The PDK used here is IHP SG13G2 with a modified .lib file: the timing, capacitance and power values were changed, while the .lef, .gds and wire RC files are unchanged. All results below are for the modified .lib, and differ from what the original PDK gives.

<file path="src/rtl/fft_32_frame_scheduler.sv">
// fft_32_frame_scheduler: shares one fft_32 between NUM_CHANNELS requesters, one whole 32-sample frame at a time.
// Ports: Clk, Rst (sync, active high); Chan_valid/Chan_i/Chan_q/Chan_ready per-channel sample handshake;
// Fft_valid/Fft_i/Fft_q/Fft_index/Fft_last drive the fft_32 input; Fft_out_valid/Fft_out_last pop the tag FIFO;
// Out_channel names the source of the emerging output frame; Error_tag_overflow/Error_tag_underflow one-cycle pulses.
// Define FFT_SCHED_FIXED_PRIORITY_EN for lowest-index-wins arbitration instead of round-robin.
module fft_32_frame_scheduler #(
  parameter int NUM_CHANNELS = 4,
  parameter int DATA_WIDTH = 16,
  parameter int MIN_FRAME_GAP = 32,
  parameter int TAG_FIFO_DEPTH = 4,
  localparam int CW = $clog2(NUM_CHANNELS),
  localparam int AW = $clog2(TAG_FIFO_DEPTH)
) (
  input  logic                               Clk,
  input  logic                               Rst,
  input  logic [NUM_CHANNELS-1:0]            Chan_valid,
  input  logic [NUM_CHANNELS*DATA_WIDTH-1:0] Chan_i,
  input  logic [NUM_CHANNELS*DATA_WIDTH-1:0] Chan_q,
  output logic [NUM_CHANNELS-1:0]            Chan_ready,
  output logic                               Fft_valid,
  output logic [DATA_WIDTH-1:0]              Fft_i,
  output logic [DATA_WIDTH-1:0]              Fft_q,
  output logic [4:0]                         Fft_index,
  output logic                               Fft_last,
  input  logic                               Fft_out_valid,
  input  logic                               Fft_out_last,
  output logic [CW-1:0]                      Out_channel,
  output logic                               Error_tag_overflow,
  output logic                               Error_tag_underflow
);
  typedef enum logic [1:0] {S_IDLE, S_FRAME, S_GAP} state_t;
  state_t state, state_n;
  logic [CW-1:0] grant, pick, idx;
  logic [4:0] count;
  logic [7:0] gap_cnt;
  logic [CW-1:0] tag_mem [TAG_FIFO_DEPTH];
  logic [AW-1:0] wr_ptr, rd_ptr, rd_ptr_n;
  logic [AW:0] occ;
  logic [DATA_WIDTH-1:0] sel_i, sel_q;
  logic full, empty, push, pop, do_push, do_pop, accept;
`ifndef FFT_SCHED_FIXED_PRIORITY_EN
  logic [CW-1:0] rr_ptr;
`endif
  assign full = occ == (AW+1)'(TAG_FIFO_DEPTH);
  assign empty = occ == '0;
  assign accept = state == S_FRAME && Chan_valid[grant] && Chan_ready[grant];
  assign pop = Fft_out_valid && Fft_out_last;
  assign do_push = push && !full;
  assign do_pop = pop && !empty;
  assign rd_ptr_n = rd_ptr + AW'(do_pop);
  always_comb begin
    pick = '0;
    idx = '0;
    sel_i = '0;
    sel_q = '0;
`ifdef FFT_SCHED_FIXED_PRIORITY_EN
    for (int k = NUM_CHANNELS - 1; k >= 0; k--) begin
      idx = CW'(k);
      if (Chan_valid[idx]) pick = idx;
    end
`else
    // Scan downward so the nearest requester after the pointer is the last to win.
    for (int k = NUM_CHANNELS; k >= 1; k--) begin
      idx = CW'((int'(rr_ptr) + k) % NUM_CHANNELS);
      if (Chan_valid[idx]) pick = idx;
    end
`endif
    for (int n = 0; n < NUM_CHANNELS; n++)
      if (grant == CW'(n)) begin
        sel_i = Chan_i[n*DATA_WIDTH +: DATA_WIDTH];
        sel_q = Chan_q[n*DATA_WIDTH +: DATA_WIDTH];
      end
  end
  always_comb begin
    state_n = state;
    push = 1'b0;
    if (state == S_IDLE && |Chan_valid && !full) begin
      state_n = S_FRAME;
      push = 1'b1;
    end else if (accept && count == 5'd31) state_n = S_GAP;
    else if (state == S_GAP && gap_cnt == 8'd1) state_n = S_IDLE;
  end
  always_ff @(posedge Clk) begin
    if (Rst) begin
      state <= S_IDLE;
      grant <= '0;
`ifndef FFT_SCHED_FIXED_PRIORITY_EN
      rr_ptr <= CW'(NUM_CHANNELS - 1);
`endif
      count <= '0;
      gap_cnt <= '0;
      Chan_ready <= '0;
      Fft_valid <= 1'b0;
      Fft_i <= '0;
      Fft_q <= '0;
      Fft_index <= '0;
      Fft_last <= 1'b0;
      wr_ptr <= '0;
      rd_ptr <= '0;
      occ <= '0;
      Out_channel <= '0;
      Error_tag_overflow <= 1'b0;
      Error_tag_underflow <= 1'b0;
    end else begin
      state <= state_n;
      Fft_valid <= accept;
      Fft_last <= accept && count == 5'd31;
      Error_tag_overflow <= push && full;
      Error_tag_underflow <= pop && empty;
      if (do_push) begin
        grant <= pick;
`ifndef FFT_SCHED_FIXED_PRIORITY_EN
        rr_ptr <= pick;
`endif
        count <= '0;
        Chan_ready <= NUM_CHANNELS'(1) << pick;
        tag_mem[wr_ptr] <= pick;
        wr_ptr <= wr_ptr + AW'(1);
      end
      if (accept) begin
        Fft_i <= sel_i;
        Fft_q <= sel_q;
        Fft_index <= count;
        count <= count + 5'd1;
        if (count == 5'd31) begin
          Chan_ready <= '0;
          gap_cnt <= 8'(MIN_FRAME_GAP);
        end
      end
      if (state == S_GAP) gap_cnt <= gap_cnt - 8'd1;
      rd_ptr <= rd_ptr_n;
      occ <= occ + (AW+1)'(do_push) - (AW+1)'(do_pop);
      // Bypass the tag being written when it lands at the new head (push into an empty FIFO).
      Out_channel <= (do_push && wr_ptr == rd_ptr_n) ? pick : tag_mem[rd_ptr_n];
    end
  end
endmodule

</file>
<file path="config.mk">
export PLATFORM = ihp-sg13g2
export DESIGN_NAME = fft_32_frame_scheduler
export DESIGN_NICKNAME = d
export VERILOG_FILES = /design/src/rtl/fft_32_frame_scheduler.sv
export SDC_FILE = /design/constraint.sdc
export NUM_CORES = 1
export LEC_CHECK = 0
export BUFFER_PORTS_ARGS = -buffer_cell sg13g2_buf_4
export CAP_MARGIN = 20
export CORE_ASPECT_RATIO = 0.6
export CORE_UTILIZATION = 56
export CTS_CLUSTER_DIAMETER = 200
export CTS_CLUSTER_SIZE = 5
export DETAILED_ROUTE_END_ITERATION = 8
export LIB_FILES = /design/modified/sg13g2_stdcell_typ_1p20V_25C.lib
export PLACE_DENSITY = 0.87
export SYNTH_ARGS = -nofsm -noshare
export SYNTH_HDL_FRONTEND = slang
export SYNTH_SLANG_ARGS = --single-unit
</file>
<file path="constraint.sdc">
create_clock -name Clk -period 4.7 [get_ports Clk]
set_input_delay 0.94 -clock Clk [delete_from_list [all_inputs] [get_ports Clk]]
set_output_delay 0.94 -clock Clk [all_outputs]
set_load 0.005 [all_outputs]
</file>
<file path="ihp-sg13g2_excerpts/config.mk">
# From ihp-sg13g2/config.mk (excerpt)
# The design's config.mk overrides what is set with ?=.
export DONT_USE_CELLS += \
sg13g2_lgcp_1 \
sg13g2_sighold \
sg13g2_slgcp_1 \
sg13g2_dfrbp_2
export IO_PLACER_V ?= Metal2
export IO_PLACER_H ?= Metal3
export MIN_ROUTING_LAYER    ?= Metal2
export MAX_ROUTING_LAYER    ?= Metal5
</file>
<file path="ihp-sg13g2_excerpts/tech.lef">
# From ihp-sg13g2/lef/sg13g2_tech.lef (excerpt)
LAYER Metal1
  TYPE ROUTING ;
  DIRECTION HORIZONTAL ;
  PITCH 0.42 ;
  WIDTH 0.16 ;
END Metal1
LAYER Metal2
  TYPE ROUTING ;
  DIRECTION VERTICAL ;
  PITCH 0.48 ;
  WIDTH 0.20 ;
END Metal2
LAYER Metal3
  TYPE ROUTING ;
  DIRECTION HORIZONTAL ;
  PITCH 0.42 ;
  WIDTH 0.20 ;
END Metal3
LAYER Metal4
  TYPE ROUTING ;
  DIRECTION VERTICAL ;
  PITCH 0.48 ;
  WIDTH 0.20 ;
END Metal4
LAYER Metal5
  TYPE ROUTING ;
  DIRECTION HORIZONTAL ;
  PITCH 0.42 ;
  WIDTH 0.20 ;
END Metal5
# From ihp-sg13g2/lef/sg13g2_stdcell.lef (excerpt)
SITE CoreSite
  CLASS CORE ;
  SIZE 0.48 BY 3.78 ;
END CoreSite
</file>
<file path="ihp-sg13g2_excerpts/setRC.tcl">
# From ihp-sg13g2/setRC.tcl (excerpt)
# Resistance in kohm and capacitance in pF, per um of wire. Final timing uses extracted values instead.
set_layer_rc -layer Metal2 -resistance 2.53519E-03 -capacitance 1.69121E-04
set_layer_rc -layer Metal3 -resistance 1.54329E-03 -capacitance 1.82832E-04
set_layer_rc -layer Metal4 -resistance 6.31424E-04 -capacitance 1.66454E-04
set_layer_rc -layer Metal5 -resistance 6.84051E-04 -capacitance 8.57431E-05
set_wire_rc -signal -resistance 2.07259E-03 -capacitance 1.73072E-04
set_wire_rc -clock -resistance 2.48603E-03 -capacitance 1.44812E-04
</file>
<file path="ihp-sg13g2_excerpts/modified/cells.lib">
/* Modified .lib (not the original IHP SG13G2 values) */
/* Excerpt of the modified library that the flow read. It holds, for a selection of cell families,
   the type with the most total area after synthesis (run 1). Some cells of the worst setup path
   after synthesis (run 1) are included. Delay tables are given for some arcs of that path, cut to
   the rows and columns near its slews and loads. Where several tables fit an arc's edges, the
   slowest sets its delay; tables that set no delay on this path are left out. Further tables are
   examples, with their first few index points only. Everything else is left out. */
/* /design/modified/sg13g2_stdcell_typ_1p20V_25C.lib (modified) */
library (sg13g2_stdcell_typ_1p20V_25C) {
  delay_model : table_lookup;
  capacitive_load_unit (1,pf);
  leakage_power_unit : "1pW";
  time_unit : "1ns";
  voltage_unit : "1V";
  nom_voltage : 1.2;
  power_lut_template (POWER_7x7ds1) {
    variable_1 : input_transition_time;
    variable_2 : total_output_net_capacitance;
  }
  lu_table_template (TIMING_DELAY_7x7ds1) {
    variable_1 : input_net_transition;
    variable_2 : total_output_net_capacitance;
  }
  power_lut_template (passive_POWER_7x1ds1) {
    variable_1 : input_transition_time;
  }
  cell (sg13g2_a21o_1) {
    area : 12.7008;
    pin (X) {
      direction : "output";
      function : "((A1*A2)+B1)";
      max_capacitance : 0.3;
      timing () {
        related_pin : "A2";
        timing_sense : positive_unate;
        timing_type : combinational;
        when : "!B1";
        cell_fall (TIMING_DELAY_7x7ds1) {
          index_1 ("0.0966, 0.174");
          index_2 ("0.001, 0.0234, 0.039");
          values ( \
            "0.12785, 0.191034, 0.226068", \
            "0.148946, 0.213465, 0.248788" \
          );
        }
      }
    }
    pin (A1) {
      direction : "input";
      capacitance : 0.00298934;
      rise_capacitance : 0.00298098;
      fall_capacitance : 0.00299771;
    }
    pin (A2) {
      direction : "input";
      capacitance : 0.00308807;
      rise_capacitance : 0.00313653;
      fall_capacitance : 0.00303961;
    }
    pin (B1) {
      direction : "input";
      capacitance : 0.00289479;
      rise_capacitance : 0.00296556;
      fall_capacitance : 0.00282404;
    }
  }
  cell (sg13g2_a21oi_1) {
    area : 9.072;
    cell_leakage_power : 176.295;
    pin (Y) {
      direction : "output";
      function : "!((A1*A2)+B1)";
      max_capacitance : 0.3;
    }
    pin (A1) {
      direction : "input";
      capacitance : 0.00331531;
      rise_capacitance : 0.00328451;
      fall_capacitance : 0.00334611;
    }
    pin (A2) {
      direction : "input";
      capacitance : 0.00335444;
      rise_capacitance : 0.0034054;
      fall_capacitance : 0.00330348;
    }
    pin (B1) {
      direction : "input";
      capacitance : 0.00316612;
      rise_capacitance : 0.00324368;
      fall_capacitance : 0.00308857;
    }
  }
  cell (sg13g2_and2_1) {
    area : 9.072;
    cell_leakage_power : 254.579;
    pin (X) {
      direction : "output";
      function : "(A*B)";
      max_capacitance : 0.3;
      timing () {
        related_pin : "B";
        timing_sense : positive_unate;
        timing_type : combinational;
        cell_rise (TIMING_DELAY_7x7ds1) {
          index_1 ("0.0186, 0.0966");
          index_2 ("0.001, 0.0234");
          values ( \
            "0.0744076, 0.146692", \
            "0.106871, 0.179985" \
          );
        }
      }
    }
    pin (A) {
      direction : "input";
      capacitance : 0.00261884;
      rise_capacitance : 0.0026207;
      fall_capacitance : 0.00261696;
    }
    pin (B) {
      direction : "input";
      capacitance : 0.0026122;
      rise_capacitance : 0.00266718;
      fall_capacitance : 0.00255722;
    }
  }
  cell (sg13g2_buf_1) {
    area : 7.2576;
    cell_leakage_power : 135.69;
    pin (X) {
      direction : "output";
      function : "A";
      max_capacitance : 0.3;
    }
    pin (A) {
      direction : "input";
      capacitance : 0.0028066;
      rise_capacitance : 0.00284299;
      fall_capacitance : 0.00277022;
    }
  }
  cell (sg13g2_buf_2) {
    area : 9.072;
    pin (X) {
      direction : "output";
      function : "A";
      max_capacitance : 0.6;
      timing () {
        related_pin : "A";
        timing_sense : positive_unate;
        timing_type : combinational;
        cell_rise (TIMING_DELAY_7x7ds1) {
          index_1 ("0.0186, 0.0966");
          index_2 ("0.001, 0.0468");
          values ( \
            "0.0706461, 0.159015", \
            "0.117821, 0.207551" \
          );
        }
      }
    }
    pin (A) {
      direction : "input";
      capacitance : 0.00324788;
      rise_capacitance : 0.00330212;
      fall_capacitance : 0.00319364;
    }
  }
  cell (sg13g2_dfrbpq_1) {
    area : 48.9888;
    cell_leakage_power : 755.564;
    pin (Q) {
      direction : "output";
      function : "IQ";
      max_capacitance : 0.3;
      timing () {
        related_pin : "CLK";
        timing_sense : non_unate;
        timing_type : rising_edge;
        cell_rise (TIMING_DELAY_7x7ds1) {
          index_1 ("0.0186, 0.0966, 0.174");
          index_2 ("0.001, 0.0234, 0.039");
          values ( \
            "0.176633, 0.250358, 0.299305", \
            "0.219088, 0.293463, 0.342541", \
            "0.248094, 0.322332, 0.371398" \
          );
        }
      }
    }
    pin (CLK) {
      direction : "input";
      capacitance : 0.00274198;
      rise_capacitance : 0.00293966;
      fall_capacitance : 0.00251136;
      internal_power () {
        rise_power (passive_POWER_7x1ds1) {
          index_1 ("0.0186, 0.0966");
          values ( \
            "0.00994212, 0.00959445" \
          );
        }
      }
    }
    pin (D) {
      direction : "input";
      capacitance : 0.00140542;
      rise_capacitance : 0.00139543;
      fall_capacitance : 0.00141542;
    }
    pin (RESET_B) {
      direction : "input";
      capacitance : 0.00503579;
      rise_capacitance : 0.00504562;
      fall_capacitance : 0.0050276;
    }
    ff (IQ,IQN) {
      clear : "RESET_B'";
      clocked_on : "CLK";
      next_state : "D";
    }
  }
  cell (sg13g2_inv_1) {
    area : 5.4432;
    cell_leakage_power : 161.918;
    pin (Y) {
      direction : "output";
      function : "!(A)";
      max_capacitance : 0.3;
      timing () {
        related_pin : "A";
        timing_sense : negative_unate;
        timing_type : combinational;
        cell_rise (TIMING_DELAY_7x7ds1) {
          index_1 ("0.0186, 0.0966");
          index_2 ("0.001, 0.0234, 0.039");
          values ( \
            "0.01748, 0.0721624, 0.108916", \
            "0.0338584, 0.108272, 0.146491" \
          );
        }
      }
    }
    pin (A) {
      direction : "input";
      capacitance : 0.00338359;
      rise_capacitance : 0.00344466;
      fall_capacitance : 0.00332254;
    }
  }
  cell (sg13g2_mux2_1) {
    area : 18.144;
    pin (X) {
      direction : "output";
      function : "(!S*A0)+(S*A1)";
      max_capacitance : 0.3;
      timing () {
        related_pin : "S";
        timing_sense : negative_unate;
        timing_type : combinational;
        when : "(A0 * !A1)";
        cell_fall (TIMING_DELAY_7x7ds1) {
          index_1 ("0.174, 0.3294");
          index_2 ("0.001, 0.0234");
          values ( \
            "0.231919, 0.310984", \
            "0.268538, 0.347716" \
          );
        }
      }
    }
    pin (A0) {
      direction : "input";
      capacitance : 0.00283616;
      rise_capacitance : 0.00287947;
      fall_capacitance : 0.00279284;
    }
    pin (A1) {
      direction : "input";
      capacitance : 0.0029423;
      rise_capacitance : 0.00298544;
      fall_capacitance : 0.00289917;
    }
    pin (S) {
      direction : "input";
      capacitance : 0.00515132;
      rise_capacitance : 0.00519852;
      fall_capacitance : 0.00510411;
    }
  }
  cell (sg13g2_mux4_1) {
    area : 38.1024;
    cell_leakage_power : 757.909;
    pin (X) {
      direction : "output";
      function : "(A0*(!S0*!S1))+(A1*(S0*!S1))+(A2*(!S0*S1))+(A3*(S0*S1))";
      max_capacitance : 0.3;
      internal_power () {
        related_pin : "S1";
        rise_power (POWER_7x7ds1) {
          index_1 ("0.0186, 0.0966");
          index_2 ("0.001, 0.0234, 0.039");
          values ( \
            "0.00557735, 0.00580175, 0.00583603", \
            "0.0057974, 0.0060692, 0.00608705" \
          );
        }
      }
    }
    pin (A0) {
      direction : "input";
      capacitance : 0.00283805;
      rise_capacitance : 0.0028824;
      fall_capacitance : 0.0027937;
    }
    pin (A1) {
      direction : "input";
      capacitance : 0.00281493;
      rise_capacitance : 0.00285656;
      fall_capacitance : 0.00277332;
    }
    pin (A2) {
      direction : "input";
      capacitance : 0.00283667;
      rise_capacitance : 0.00287926;
      fall_capacitance : 0.00279409;
    }
    pin (A3) {
      direction : "input";
      capacitance : 0.00289967;
      rise_capacitance : 0.00294106;
      fall_capacitance : 0.00285826;
    }
    pin (S0) {
      direction : "input";
      capacitance : 0.00841376;
      rise_capacitance : 0.0100273;
      fall_capacitance : 0.00680024;
    }
    pin (S1) {
      direction : "input";
      capacitance : 0.00511841;
      rise_capacitance : 0.00517477;
      fall_capacitance : 0.00506206;
    }
  }
  cell (sg13g2_nand2_1) {
    area : 7.2576;
    cell_leakage_power : 138.93;
    pin (Y) {
      direction : "output";
      function : "!(A*B)";
      max_capacitance : 0.3;
      internal_power () {
        related_pin : "B";
        rise_power (POWER_7x7ds1) {
          index_1 ("0.0186, 0.0966");
          index_2 ("0.001, 0.0234");
          values ( \
            "0.00180306, 0.00193944", \
            "0.00166205, 0.00181361" \
          );
        }
      }
    }
    pin (A) {
      direction : "input";
      capacitance : 0.00357855;
      rise_capacitance : 0.00363027;
      fall_capacitance : 0.00352683;
    }
    pin (B) {
      direction : "input";
      capacitance : 0.00369287;
      rise_capacitance : 0.00383908;
      fall_capacitance : 0.00354665;
    }
  }
  cell (sg13g2_nand3_1) {
    area : 9.072;
    pin (Y) {
      direction : "output";
      function : "!(A*B*C)";
      max_capacitance : 0.3;
      timing () {
        related_pin : "C";
        timing_sense : negative_unate;
        timing_type : combinational;
        cell_fall (TIMING_DELAY_7x7ds1) {
          index_1 ("0.0966, 0.174");
          index_2 ("0.001, 0.0234");
          values ( \
            "0.0845508, 0.228238", \
            "0.101887, 0.255187" \
          );
        }
      }
    }
    pin (A) {
      direction : "input";
      capacitance : 0.00357091;
      rise_capacitance : 0.00361552;
      fall_capacitance : 0.00352631;
    }
    pin (B) {
      direction : "input";
      capacitance : 0.00373177;
      rise_capacitance : 0.00386249;
      fall_capacitance : 0.00360105;
    }
    pin (C) {
      direction : "input";
      capacitance : 0.00369417;
      rise_capacitance : 0.00384431;
      fall_capacitance : 0.00354403;
    }
  }
  cell (sg13g2_nor2_1) {
    area : 7.2576;
    cell_leakage_power : 123.556;
    pin (Y) {
      direction : "output";
      function : "!(A+B)";
      max_capacitance : 0.3;
      timing () {
        related_pin : "B";
        timing_sense : negative_unate;
        timing_type : combinational;
        cell_rise (TIMING_DELAY_7x7ds1) {
          index_1 ("0.0186, 0.0966");
          index_2 ("0.001, 0.0234");
          values ( \
            "0.0457224, 0.21657", \
            "0.0752306, 0.262113" \
          );
        }
      }
    }
    pin (A) {
      direction : "input";
      capacitance : 0.00288865;
      rise_capacitance : 0.00286157;
      fall_capacitance : 0.00291572;
    }
    pin (B) {
      direction : "input";
      capacitance : 0.00277311;
      rise_capacitance : 0.00284313;
      fall_capacitance : 0.00270307;
    }
  }
  cell (sg13g2_o21ai_1) {
    area : 9.072;
    cell_leakage_power : 341.928;
    pin (Y) {
      direction : "output";
      function : "!((A1+A2)*B1)";
      max_capacitance : 0.3;
      timing () {
        related_pin : "A1";
        timing_sense : negative_unate;
        timing_type : combinational;
        cell_rise (TIMING_DELAY_7x7ds1) {
          index_1 ("0.0186, 0.0966");
          index_2 ("0.001, 0.0234, 0.039");
          values ( \
            "0.0755309, 0.252699, 0.374012", \
            "0.107744, 0.289316, 0.410949" \
          );
        }
      }
    }
    pin (A1) {
      direction : "input";
      capacitance : 0.00279839;
      rise_capacitance : 0.00287527;
      fall_capacitance : 0.0027215;
    }
    pin (A2) {
      direction : "input";
      capacitance : 0.0027727;
      rise_capacitance : 0.00292786;
      fall_capacitance : 0.00261754;
    }
    pin (B1) {
      direction : "input";
      capacitance : 0.00266399;
      rise_capacitance : 0.00273868;
      fall_capacitance : 0.0025893;
    }
  }
  cell (sg13g2_or2_1) {
    area : 9.072;
    cell_leakage_power : 252.769;
    pin (X) {
      direction : "output";
      function : "(A+B)";
      max_capacitance : 0.3;
      timing () {
        related_pin : "A";
        timing_sense : positive_unate;
        timing_type : combinational;
        cell_rise (TIMING_DELAY_7x7ds1) {
          index_1 ("0.0186, 0.0966, 0.174");
          index_2 ("0.001, 0.0234, 0.039");
          values ( \
            "0.0462207, 0.10032, 0.135935", \
            "0.0766949, 0.131223, 0.166881", \
            "0.0963475, 0.151588, 0.187213" \
          );
        }
      }
    }
    pin (A) {
      direction : "input";
      capacitance : 0.0021725;
      rise_capacitance : 0.00216418;
      fall_capacitance : 0.00218081;
    }
    pin (B) {
      direction : "input";
      capacitance : 0.00202147;
      rise_capacitance : 0.00206708;
      fall_capacitance : 0.00197584;
    }
  }
  cell (sg13g2_tiehi) {
    area : 7.2576;
    cell_leakage_power : 92.3251;
    pin (L_HI) {
      direction : "output";
      function : "1";
    }
  }
  cell (sg13g2_xnor2_1) {
    area : 14.5152;
    cell_leakage_power : 251.249;
    pin (Y) {
      direction : "output";
      function : "!(A^B)";
      max_capacitance : 0.3;
      timing () {
        related_pin : "A";
        timing_sense : non_unate;
        timing_type : combinational;
        cell_rise (TIMING_DELAY_7x7ds1) {
          index_1 ("0.0186, 0.0966");
          index_2 ("0.001, 0.0234");
          values ( \
            "0.0582038, 0.199464", \
            "0.0876734, 0.233884" \
          );
        }
      }
    }
    pin (A) {
      direction : "input";
      capacitance : 0.00618397;
      rise_capacitance : 0.00622048;
      fall_capacitance : 0.00614746;
    }
    pin (B) {
      direction : "input";
      capacitance : 0.00559714;
      rise_capacitance : 0.00562057;
      fall_capacitance : 0.00557371;
    }
  }
}
</file>
# results with the modified .lib
# Use of the excerpt's cells after synthesis (run 1)
# synth_cells_by_type
cell	n	area_um2
dfrbpq_1	80	3919.1
mux4_1	32	1219.3
nand2_1	97	704.0
a21oi_1	69	626.0
mux2_1	14	254.0
nand3_1	23	208.7
nor2_1	26	188.7
o21ai_1	18	163.3
buf_1	22	159.7
inv_1	14	76.2
buf_2	7	63.5
xnor2_1	4	58.1
or2_1	6	54.4
a21o_1	3	38.1
and2_1	3	27.2
tiehi	1	7.3
types not in the excerpt (20)	51	685.8
total	470	8453.3

# Slew, load and delay along the worst setup path after synthesis (run 1)
# Ideal clock, no wire load.
# synth_path_start
path_kind	input port to flip-flop
input_arrival_ns	0.9400
# synth_arcs
cell	pins	edges	in_slew_ns	fanout	load_pF	arc_delay_ns
and2_1	B->X	rise->rise	0.0000	2	0.0072	0.0865
buf_2	A->X	rise->rise	0.0443	10	0.0342	0.1507
nand3_1	C->Y	rise->fall	0.1009	3	0.0099	0.1427
a21o_1	A2->X	fall->fall	0.1122	1	0.0032	0.1384
a221oi_1	B1->Y	fall->rise	0.0282	2	0.0104	0.1776
mux2_1	S->X	rise->fall	0.1929	1	0.0027	0.2424
nor2_1	B->Y	fall->rise	0.0429	1	0.0014	0.0580
# synth_capture
arrival_ns	1.9364
required_time_ns	4.5561
path_slack_ns	2.6197

# results with the modified .lib
==> results.sh, run 1 <==
export IMPL_status="finished, violations left"
export IMPL_violations="max-fanout violations"
export IMPL_cp_slowest_cell="buf_1"
export IMPL_total_leakage_power_nw=361.1
export IMPL_tritoncts="built"
export IMPL_synth_top_flop_cell="dfrbpq_1"
export IMPL_crit_buf_inv=3
export IMPL_p_per_area_mw_per_mm2=147.4
export IMPL_vdd_drop_max_mv=2.732
export IMPL_num_antenna_cells=0
export IMPL_drt_pass1_iter_count=5
export IMPL_avgViaCountPerCell=6.070
export IMPL_grt_pass1_wl_um=34700
export IMPL_dp_cells=730
export IMPL_cp_common_cell="buf_1"
export IMPL_min_from="Fft_q[3]"
export IMPL_min_to="Fft_q[3]"
export IMPL_drive_gt1_frac=0.2704
export IMPL_worst_pin_slew_ns=0.5141
export IMPL_cts_sinks=80
export IMPL_cts_resized=0
export IMPL_p_total_mw=1.810
export IMPL_nets=885
export IMPL_dp_hpwl_um=18640
export IMPL_synthCells=470
export IMPL_min_path_type="register to register"
export IMPL_avgRoutedWirePerCell_um=30.96
export IMPL_synthTopCellsByArea="dfrbpq_1 46%, mux4_1 14%, nand2_1 8.3%, a21oi_1 7.4%, mux2_1 3.0%"
export IMPL_fmax_mhz=443.7
export IMPL_grt_max_degree=17
export IMPL_post_route_period_util=0.4795
export IMPL_clk_pin_slew_worst_paths_ns=0.04
export IMPL_criticalPathCategory="register to register"
export IMPL_synth_top_area_share=0.4636
export IMPL_ys_ff_latch=80
export IMPL_crit_family="buffers and inverters"
export IMPL_dp_slack_ns=2.156
export IMPL_fin_cells=747
export IMPL_finalSetupViolations=0
export IMPL_regToRegEndpoint="Fft_i[5]"
export IMPL_drv_fanout=1
export IMPL_start_kind="register"
export IMPL_cts_root_buf="buf_8"
export IMPL_grt_overflow_total=0
export IMPL_worstPathMaxFanout=8
export IMPL_r2r_cells=6
export IMPL_yosys_top_cells_count="97 x nand2_1, 80 x dfrbpq_1, 69 x a21oi_1"
export IMPL_dieArea_mm2=0.02520
export IMPL_worstReg2RegStart="grant[0]"
export IMPL_whs_path_depth=2
export IMPL_synth_area_per_cell_um2=17.99
export IMPL_coreArea_mm2=0.01433
export IMPL_cts_made_buffers=17
export IMPL_synth_most_common_cell="nand2_1"
export IMPL_yosysWarnings=1
export IMPL_hold_viol_final=0
export IMPL_area_growth_pct=45.20
export IMPL_ant_nets=0
export IMPL_synth_top_area_cell="dfrbpq_1"
export IMPL_synth_area_mm2=0.008453
export IMPL_rows=24
export IMPL_grt_usage=0.1228
export IMPL_start_util=0.5900
export IMPL_slew_headroom=0.7950
export IMPL_slowest_delay_ns=0.47
export IMPL_fin_crit_ns=2.254
export IMPL_r2r_setup_slack_ns=2.45
export IMPL_setup_ws_ns=2.446
export IMPL_ys_types=36
export IMPL_tap_cells=0
export IMPL_clock_skew_ns=0.01067
export IMPL_end_kind="register"
export IMPL_timing_setup_tns_ns=0
export IMPL_maxSlewViolCount=0
export IMPL_wl_um=23130
export IMPL_antenna_found_initial=0
export IMPL_io_buffers=181
export IMPL_clockBufferDepth=2
export IMPL_path_cells="buf_1 -> buf_1 -> buf_1 -> mux4_1 -> nand2_1 -> a21oi_1"
export IMPL_crit_arrival_ns=2.54
export IMPL_cts_htree_levels=4
export IMPL_required_ns=4.99
export IMPL_clock_latency_ns=0.43
export IMPL_rsz0062_at_grt="false"
export IMPL_routed_via_count=4534
export IMPL_drtIter0Drc=324
export IMPL_grt_pass1_vias=4723
export IMPL_drc_errors=0
export IMPL_die_w_um=193.6
export IMPL_gp_congestion=0.6384
export IMPL_die_h_um=130.2
export IMPL_post_cts_setup_buffers=0
export IMPL_drv_cap=0
export IMPL_cts_hold_buf=0
export IMPL_pin_count=183
export IMPL_synth_seq_area_share=0.4636
## sequential cells by signal (all words and copies together) (netlist names)
signal               cells
Chan_ready               4
Error_tag_underflow      1
Fft_i                   16
Fft_index                5
Fft_last                 1
Fft_q                   16
Fft_valid                1
Out_channel              2
count                    5
gap_cnt                  8
grant                    2
occ                      3
rd_ptr                   2
rr_ptr                   2
state                    2
tag_mem                  8
wr_ptr                   2
## power by group
part | switching, mW | internal (mW)
Clock | 0.232 | 0.364
Sequential | 0.0312 | 0.899
Combinational | 0.144 | 0.140
## tightest hold or removal path, stage by stage (launching register included)
cell	delay, ns
dfrbpq_1	0.21
nand2_1	0.04
a21oi_1	0.05
## worst max path at each step
stage / slack (ns) / cells past startpoint / to / start
after global placement: 2.27 / 9 / Fft_q[5] / Chan_valid[0]
after global routing: 2.33 / 6 / Fft_i[5] / grant[0]
after detailed placement: 2.16 / 8 / Out_channel[1] / Fft_out_last
final: 2.45 / 6 / Fft_i[5] / grant[0]
after CTS: 2.45 / 6 / Fft_i[5] / grant[0]
after floorplan: 2.62 / 7 / Out_channel[1] / Fft_out_last
## through the flow
step,cell area (um2),hold WS (ns),util
after detailed placement,11530,0.3283,0.8045
after global routing,12270,0.3625,0.8568
after floorplan,9027,0.2939,-
final,12270,0.3397,0.8568
after CTS,12270,0.3409,0.8568
after global placement,11530,0.3049,0.8045
## cells by family (layout without fill, tap and decap cells)
| logic type | after synthesis | count (layout) | share of synthesized area |
|---|---|---|---|
| AO/OA/AOI/OAI | 99 | 99 | 0.1129 |
| AND/OR/NAND/NOR | 187 | 187 | 0.1829 |
| XOR/XNOR | 5 | 5 | 0.008586 |
| flip-flops | 80 | 80 | 0.4636 |
| multiplexers | 46 | 46 | 0.1743 |
| buffers and inverters | 51 | 249 | 0.05602 |
| other | 2 | 81 | 0.001717 |
## final cells by class
class	instances	area [um2]
multi-input combinational	337	4046
sequential	80	3919
inverter	14	76.20
timing repair buffer	218	2896
tie	81	587.9
clock buffer	17	749.3
fill	470	2052
## metal layers
metal | track usage | wire length, um | vias up
Metal1 | - | - | 2245
Metal2 | 0.3134 | 12420 | 2113
Metal3 | 0.1825 | 9574 | 172
Metal4 | 0.008085 | 1083 | 4
Metal5 | 0 | 57 | -
## cell usage in the layout (no fill, tap or decap), drive strengths merged, types with 4 or more instances in the layout
| master | n |
|---|---|
| nand2b | 5 |
| tiehi | 80 |
| a21oi | 69 |
| mux2 | 14 |
| inv | 14 |
| or2 | 6 |
| a221oi | 8 |
| xnor2 | 4 |
| mux4 | 32 |
| buf | 235 |
| nor2b | 4 |
| nor4 | 6 |
| nand2 | 98 |
| o21ai | 18 |
| nand3 | 23 |
| nor2 | 27 |
| dfrbpq | 80 |
| nand3b | 5 |
Power figures use the tool's default switching activity.
==> inputs of run 2 (changes only) <==
--- a/config.mk
+++ b/config.mk
@@ -8,12 +8,12 @@
 export BUFFER_PORTS_ARGS = -buffer_cell sg13g2_buf_4
 export CAP_MARGIN = 20
 export CORE_ASPECT_RATIO = 0.6
-export CORE_UTILIZATION = 56
+export CORE_UTILIZATION = 52
 export CTS_CLUSTER_DIAMETER = 200
 export CTS_CLUSTER_SIZE = 5
 export DETAILED_ROUTE_END_ITERATION = 8
 export LIB_FILES = /design/modified/sg13g2_stdcell_typ_1p20V_25C.lib
-export PLACE_DENSITY = 0.87
+export PLACE_DENSITY = 0.82
 export SYNTH_ARGS = -nofsm -noshare
 export SYNTH_HDL_FRONTEND = slang
 export SYNTH_SLANG_ARGS = --single-unit
==> constraint.sdc (replaced) <==
create_clock -name Clk -period 2.2 [get_ports Clk]
set_input_delay 0.44 -clock Clk [delete_from_list [all_inputs] [get_ports Clk]]
set_output_delay 0.44 -clock Clk [all_outputs]
set_load 0.005 [all_outputs]
# results with the modified .lib
==> results.sh, run 2 (synthesis gave the netlist of run 1 again) <==
export IMPL_cts_resized=0
export IMPL_crit_arrival_ns=2.01
export IMPL_post_route_period_util=0.7847
export IMPL_min_path_type="primary input to register"
export IMPL_rsz0062_at_grt="false"
export IMPL_tap_cells=0
export IMPL_drc_errors=0
export IMPL_cts_root_buf="buf_8"
export IMPL_vdd_drop_max_mv=4.923
export IMPL_grt_pass1_vias=4681
export IMPL_grt_usage=0.1124
export IMPL_maxSlewViolCount=0
export IMPL_path_cells="buf_2 -> buf_1 -> mux4_1 -> nand2_1 -> a21oi_1"
export IMPL_grt_overflow_total=0
export IMPL_wl_metal3_um=9893
export IMPL_end_kind="register"
export IMPL_die_w_um=199.6
export IMPL_start_kind="register"
export IMPL_hold_viol_final=0
export IMPL_top_regs="Fft_i x16, Fft_q x16"
export IMPL_drv_fanout=1
export IMPL_tritoncts="built"
export IMPL_ant_nets=0
export IMPL_topRoutingLayerUsed="Metal4"
export IMPL_grt_max_degree=17
export IMPL_dp_cells=737
export IMPL_finalSetupViolations=0
export IMPL_worst_pin_slew_ns=0.5028
export IMPL_start_util=0.5449
export IMPL_rows=25
export IMPL_r2r_setup_slack_ns=0.47
export IMPL_p_per_area_mw_per_mm2=312.9
export IMPL_required_ns=2.48
export IMPL_clock_skew_ns=0.006191
export IMPL_dp_hpwl_um=18750
export IMPL_layout_commonest_cell="buf_4"
export IMPL_cp_slowest_cell="buf_1"
export IMPL_clock_latency_ns=0.42
export IMPL_coreArea_mm2=0.01551
export IMPL_wl_um=22020
export IMPL_metal2Wirelength_um=11590
export IMPL_area_growth_pct=45.89
export IMPL_timing_setup_tns_ns=0
export IMPL_gp_congestion=0.6330
export IMPL_num_antenna_cells=0
export IMPL_mostFrequentLayoutCells="181 x buf_4, 97 x nand2_1, 80 x dfrbpq_1, 80 x tiehi, 69 x a21oi_1"
export IMPL_drv_cap=0
export IMPL_fin_crit_ns=1.726
export IMPL_fmax_mhz=579.3
export IMPL_total_leakage_power_nw=459.3
export IMPL_die_h_um=133.8
export IMPL_cts_made_buffers=17
export IMPL_slowest_delay_ns=0.48
export IMPL_clk_pin_slew_worst_paths_ns=0.04
export IMPL_nFillCells=598
export IMPL_metal4_length_um=536
export IMPL_routed_via_count=4408
export IMPL_avgViaCountPerCell=5.846
export IMPL_crit_buf_inv=2
export IMPL_post_cts_setup_buffers=0
export IMPL_drtIter0Drc=303
export IMPL_antenna_found_initial=0
export IMPL_grt_pass1_wl_um=33590
export IMPL_cts_sinks=80
export IMPL_criticalPathCategory="register to register"
export IMPL_avgRoutedWirePerCell_um=29.20
export IMPL_cts_hold_buf=0
export IMPL_io_buffers=181
export IMPL_drt_pass1_iter_count=4
export IMPL_dieArea_mm2=0.02670
export IMPL_status="finished, violations left"
export IMPL_worstPathMaxFanout=8
export IMPL_crit_family="buffers and inverters"
export IMPL_pin_count=183
export IMPL_violations="max-fanout violations"
export IMPL_fin_cells=754
export IMPL_nets=892
export IMPL_cts_htree_levels=4
export IMPL_drive_gt1_frac=0.2732
export IMPL_clockBufferDepth=2
export IMPL_slew_headroom=0.7995
## run 2: power by group
part           internal (mW)  switching, mW
Combinational          0.300          0.304
Sequential              1.92         0.0688
Clock                  0.775          0.490
Total                   3.00          0.863
## run 2: path summary, 6_finish.rpt
| kind | startpoint | end | depth (start not counted) |
|---|---|---|---|
| worst min register to register | Fft_q[2] | Fft_q[2] | 2 |
| worst max register to register | grant[0] | Fft_i[12] | 5 |
| worst min-delay path | Rst | count[1] | 2 |
| worst max-delay path | grant[0] | Fft_i[12] | 5 |
## run 2: metal layers
layer   vias up  global-route usage
Metal1     2256                   -
Metal2     2029              0.2780
Metal3      123              0.1808
Metal4        0            0.001178
Metal5        -                   0
## run 2: cell type report
cell class | count | area (um2) | share of cell area
inverter | 14 | 76.20 | 0.006179
clock buffer | 17 | 749.3 | 0.06076
sequential | 80 | 3919 | 0.3178
multi-input combinational | 337 | 4046 | 0.3281
tie | 81 | 587.9 | 0.04767
timing repair buffer | 225 | 2954 | 0.2395
## run 2: stage by stage
stage / util / hold WS (ns) / instance area [um2] / setup slack [ns] / power, mW
after global placement: 0.7467 / 0.3217 / 11580 / 0.3992 / 2.574
after CTS: 0.7950 / 0.1983 / 12330 / 0.4581 / 3.870
after global routing: 0.7950 / 0.1847 / 12330 / 0.3645 / 4.007
after floorplan: - / 0.2939 / 9027 / 0.6197 / 2.358
after detailed placement: 0.7467 / 0.3282 / 11580 / 0.3307 / 2.603
final: 0.7950 / 0.2126 / 12330 / 0.4737 / 3.859
## run 2: worst reg2reg max path: stages, from the launching register on
cell and delay, ns:
dfrbpq_1 0.26, buf_2 0.26, buf_1 0.48, mux4_1 0.46, nand2_1 0.07, a21oi_1 0.06
==> inputs of run 3 (changes only) <==
--- a/config.mk
+++ b/config.mk
@@ -8,12 +8,12 @@
 export BUFFER_PORTS_ARGS = -buffer_cell sg13g2_buf_4
 export CAP_MARGIN = 20
 export CORE_ASPECT_RATIO = 0.6
-export CORE_UTILIZATION = 52
+export CORE_UTILIZATION = 47
 export CTS_CLUSTER_DIAMETER = 200
 export CTS_CLUSTER_SIZE = 5
 export DETAILED_ROUTE_END_ITERATION = 8
 export LIB_FILES = /design/modified/sg13g2_stdcell_typ_1p20V_25C.lib
-export PLACE_DENSITY = 0.82
+export PLACE_DENSITY = 0.78
 export SYNTH_ARGS = -nofsm -noshare
 export SYNTH_HDL_FRONTEND = slang
 export SYNTH_SLANG_ARGS = --single-unit
==> constraint.sdc (replaced) <==
create_clock -name Clk -period 1.4 [get_ports Clk]
set_input_delay 0.28 -clock Clk [delete_from_list [all_inputs] [get_ports Clk]]
set_output_delay 0.28 -clock Clk [all_outputs]
set_load 0.005 [all_outputs]
# results with the modified .lib
==> results.sh, run 3 (synthesis gave the netlist of run 1 again) <==
export IMPL_clk_pin_slew_worst_paths_ns=0.04
export IMPL_status="finished, violations left"
export IMPL_wl_um=22310
export IMPL_timing_setup_tns_ns=-0.1871
export IMPL_tap_cells=0
export IMPL_rsz0062_at_grt="true"
export IMPL_min_from="Rst"
export IMPL_drv_cap=0
export IMPL_min_to="Fft_i[8]"
export IMPL_whs_path_depth=2
export IMPL_coreArea_mm2=0.01764
export IMPL_worstPathMaxFanout=4
export IMPL_crit_family="compound AO/OA/AOI/OAI gates"
export IMPL_top_regs="Fft_i x16, Fft_q x16"
export IMPL_vdd_drop_max_mv=7.179
export IMPL_layout_commonest_cell="buf_4"
export IMPL_pin_count=183
export IMPL_start_kind="register"
export IMPL_required_ns=1.68
export IMPL_avgRoutedWirePerCell_um=27.11
export IMPL_die_w_um=208.1
export IMPL_fin_crit_ns=1.487
export IMPL_drtIter0Drc=277
export IMPL_r2r_setup_slack_ns=-0.09
export IMPL_dieArea_mm2=0.02891
export IMPL_violations="max-fanout violations, negative setup slack"
export IMPL_cts_root_buf="buf_8"
export IMPL_regToRegEndpoint="Out_channel[1]"
export IMPL_setup_ws_ns=-0.08737
export IMPL_maxSlewViolCount=0
export IMPL_drive_gt1_frac=0.3159
export IMPL_grt_usage=0.1009
export IMPL_cts_htree_levels=4
export IMPL_die_h_um=138.9
export IMPL_worst_pin_slew_ns=0.3622
export IMPL_cts_made_buffers=17
export IMPL_grt_pass1_vias=4771
export IMPL_worstReg2RegStart="occ[0]"
export IMPL_ant_nets=0
export IMPL_avgViaCountPerCell=5.640
export IMPL_slew_headroom=0.8556
export IMPL_io_buffers=181
export IMPL_gp_congestion=0.6090
export IMPL_antenna_found_initial=0
export IMPL_slowest_delay_ns=0.28
export IMPL_drc_errors=0
export IMPL_drt_pass1_iter_count=5
export IMPL_tritoncts="built"
export IMPL_clockBufferDepth=2
export IMPL_total_leakage_power_nw=598.6
export IMPL_routed_via_count=4642
export IMPL_post_route_period_util=1.062
export IMPL_area_growth_pct=55.78
export IMPL_hold_viol_final=0
export IMPL_grt_max_degree=17
export IMPL_start_util=0.4793
export IMPL_fmax_mhz=672.3
export IMPL_crit_buf_inv=0
export IMPL_crit_arrival_ns=1.77
export IMPL_clock_skew_ns=0.004892
export IMPL_criticalPathCategory="register to register"
export IMPL_dp_cells=778
export IMPL_min_path_type="primary input to register"
export IMPL_grt_pass1_wl_um=33250
export IMPL_nets=946
export IMPL_end_kind="register"
export IMPL_rows=27
export IMPL_cts_sinks=80
export IMPL_grt_overflow_total=0
export IMPL_path_cells="nor3_2 -> o21ai_1 -> a21o_1 -> a221oi_1 -> mux2_1 -> nor2_1"
export IMPL_dp_hpwl_um=18380
export IMPL_drv_fanout=1
export IMPL_clock_latency_ns=0.43
export IMPL_mostFrequentLayoutCells="189 x buf_4, 94 x nand2_1, 80 x tiehi"
export IMPL_p_per_area_mw_per_mm2=479.8
export IMPL_cts_hold_buf=0
export IMPL_r2r_cells=6
export IMPL_fin_util=0.7467
export IMPL_cp_slowest_cell="a221oi_1"
export IMPL_num_antenna_cells=0
export IMPL_fin_cells=823
export IMPL_finalSetupViolations=3
## run 3: worst reg2reg max path, stage delays in order, from the launching register on
cell and delay (ns):
dfrbpq_2 0.23, nor3_2 0.18, o21ai_1 0.17, a21o_1 0.16
a221oi_1 0.28, mux2_1 0.27, nor2_1 0.06
## run 3: through the flow
stage	hold slack, ns	cell area [um2]	total power, mW	setup WS, ns
finish	0.03590	13170	6.319	-0.08737
global placement	0.3168	12020	4.095	-0.1090
floorplan	0.2939	9061	3.713	-0.01127
CTS	0.01492	12910	6.290	-0.05725
global route	0.004542	13170	6.551	-0.1404
detailed placement	0.3206	12020	4.136	-0.2110
## run 3: how the worst max path moves through the flow
| stage | startpoint | endpoint | depth (start not counted) |
|---|---|---|---|
| after floorplan | occ[2] | Out_channel[1] | 8 |
| after global placement | Chan_valid[1] | Out_channel[0] | 8 |
| after detailed placement | Chan_valid[1] | Out_channel[0] | 8 |
| after CTS | occ[1] | Out_channel[0] | 6 |
| after global routing | occ[0] | Out_channel[0] | 6 |
| final | occ[0] | Out_channel[1] | 6 |
## run 3: power breakdown
| part | switching (mW) | internal [mW] |
|---|---|---|
| logic | 0.519 | 0.536 |
| clock network | 0.843 | 1.30 |
| registers | 0.0929 | 3.02 |
## run 3: metal layers
layer	GRT usage	vias to the layer above	routed length (um)
Metal5	0	-	0
Metal4	0.002282	0	696
Metal3	0.1643	158	10200
Metal2	0.2447	2099	11420
Metal1	-	2385	-
## run 3: layout make-up
cell class,count,area (um2)
clock buffers,32,858.2
fillers,745,4467
inverters,14,78.02
multi-input cells,337,4099
flip-flops and latches,80,3935
tie cells,81,587.9
repair buffers,279,3611
## run 3: timing repair
item	CTS	global route
pin swaps	4	18
resized for setup	3	46
setup endpoints to repair	10	66
setup buffers	3	10
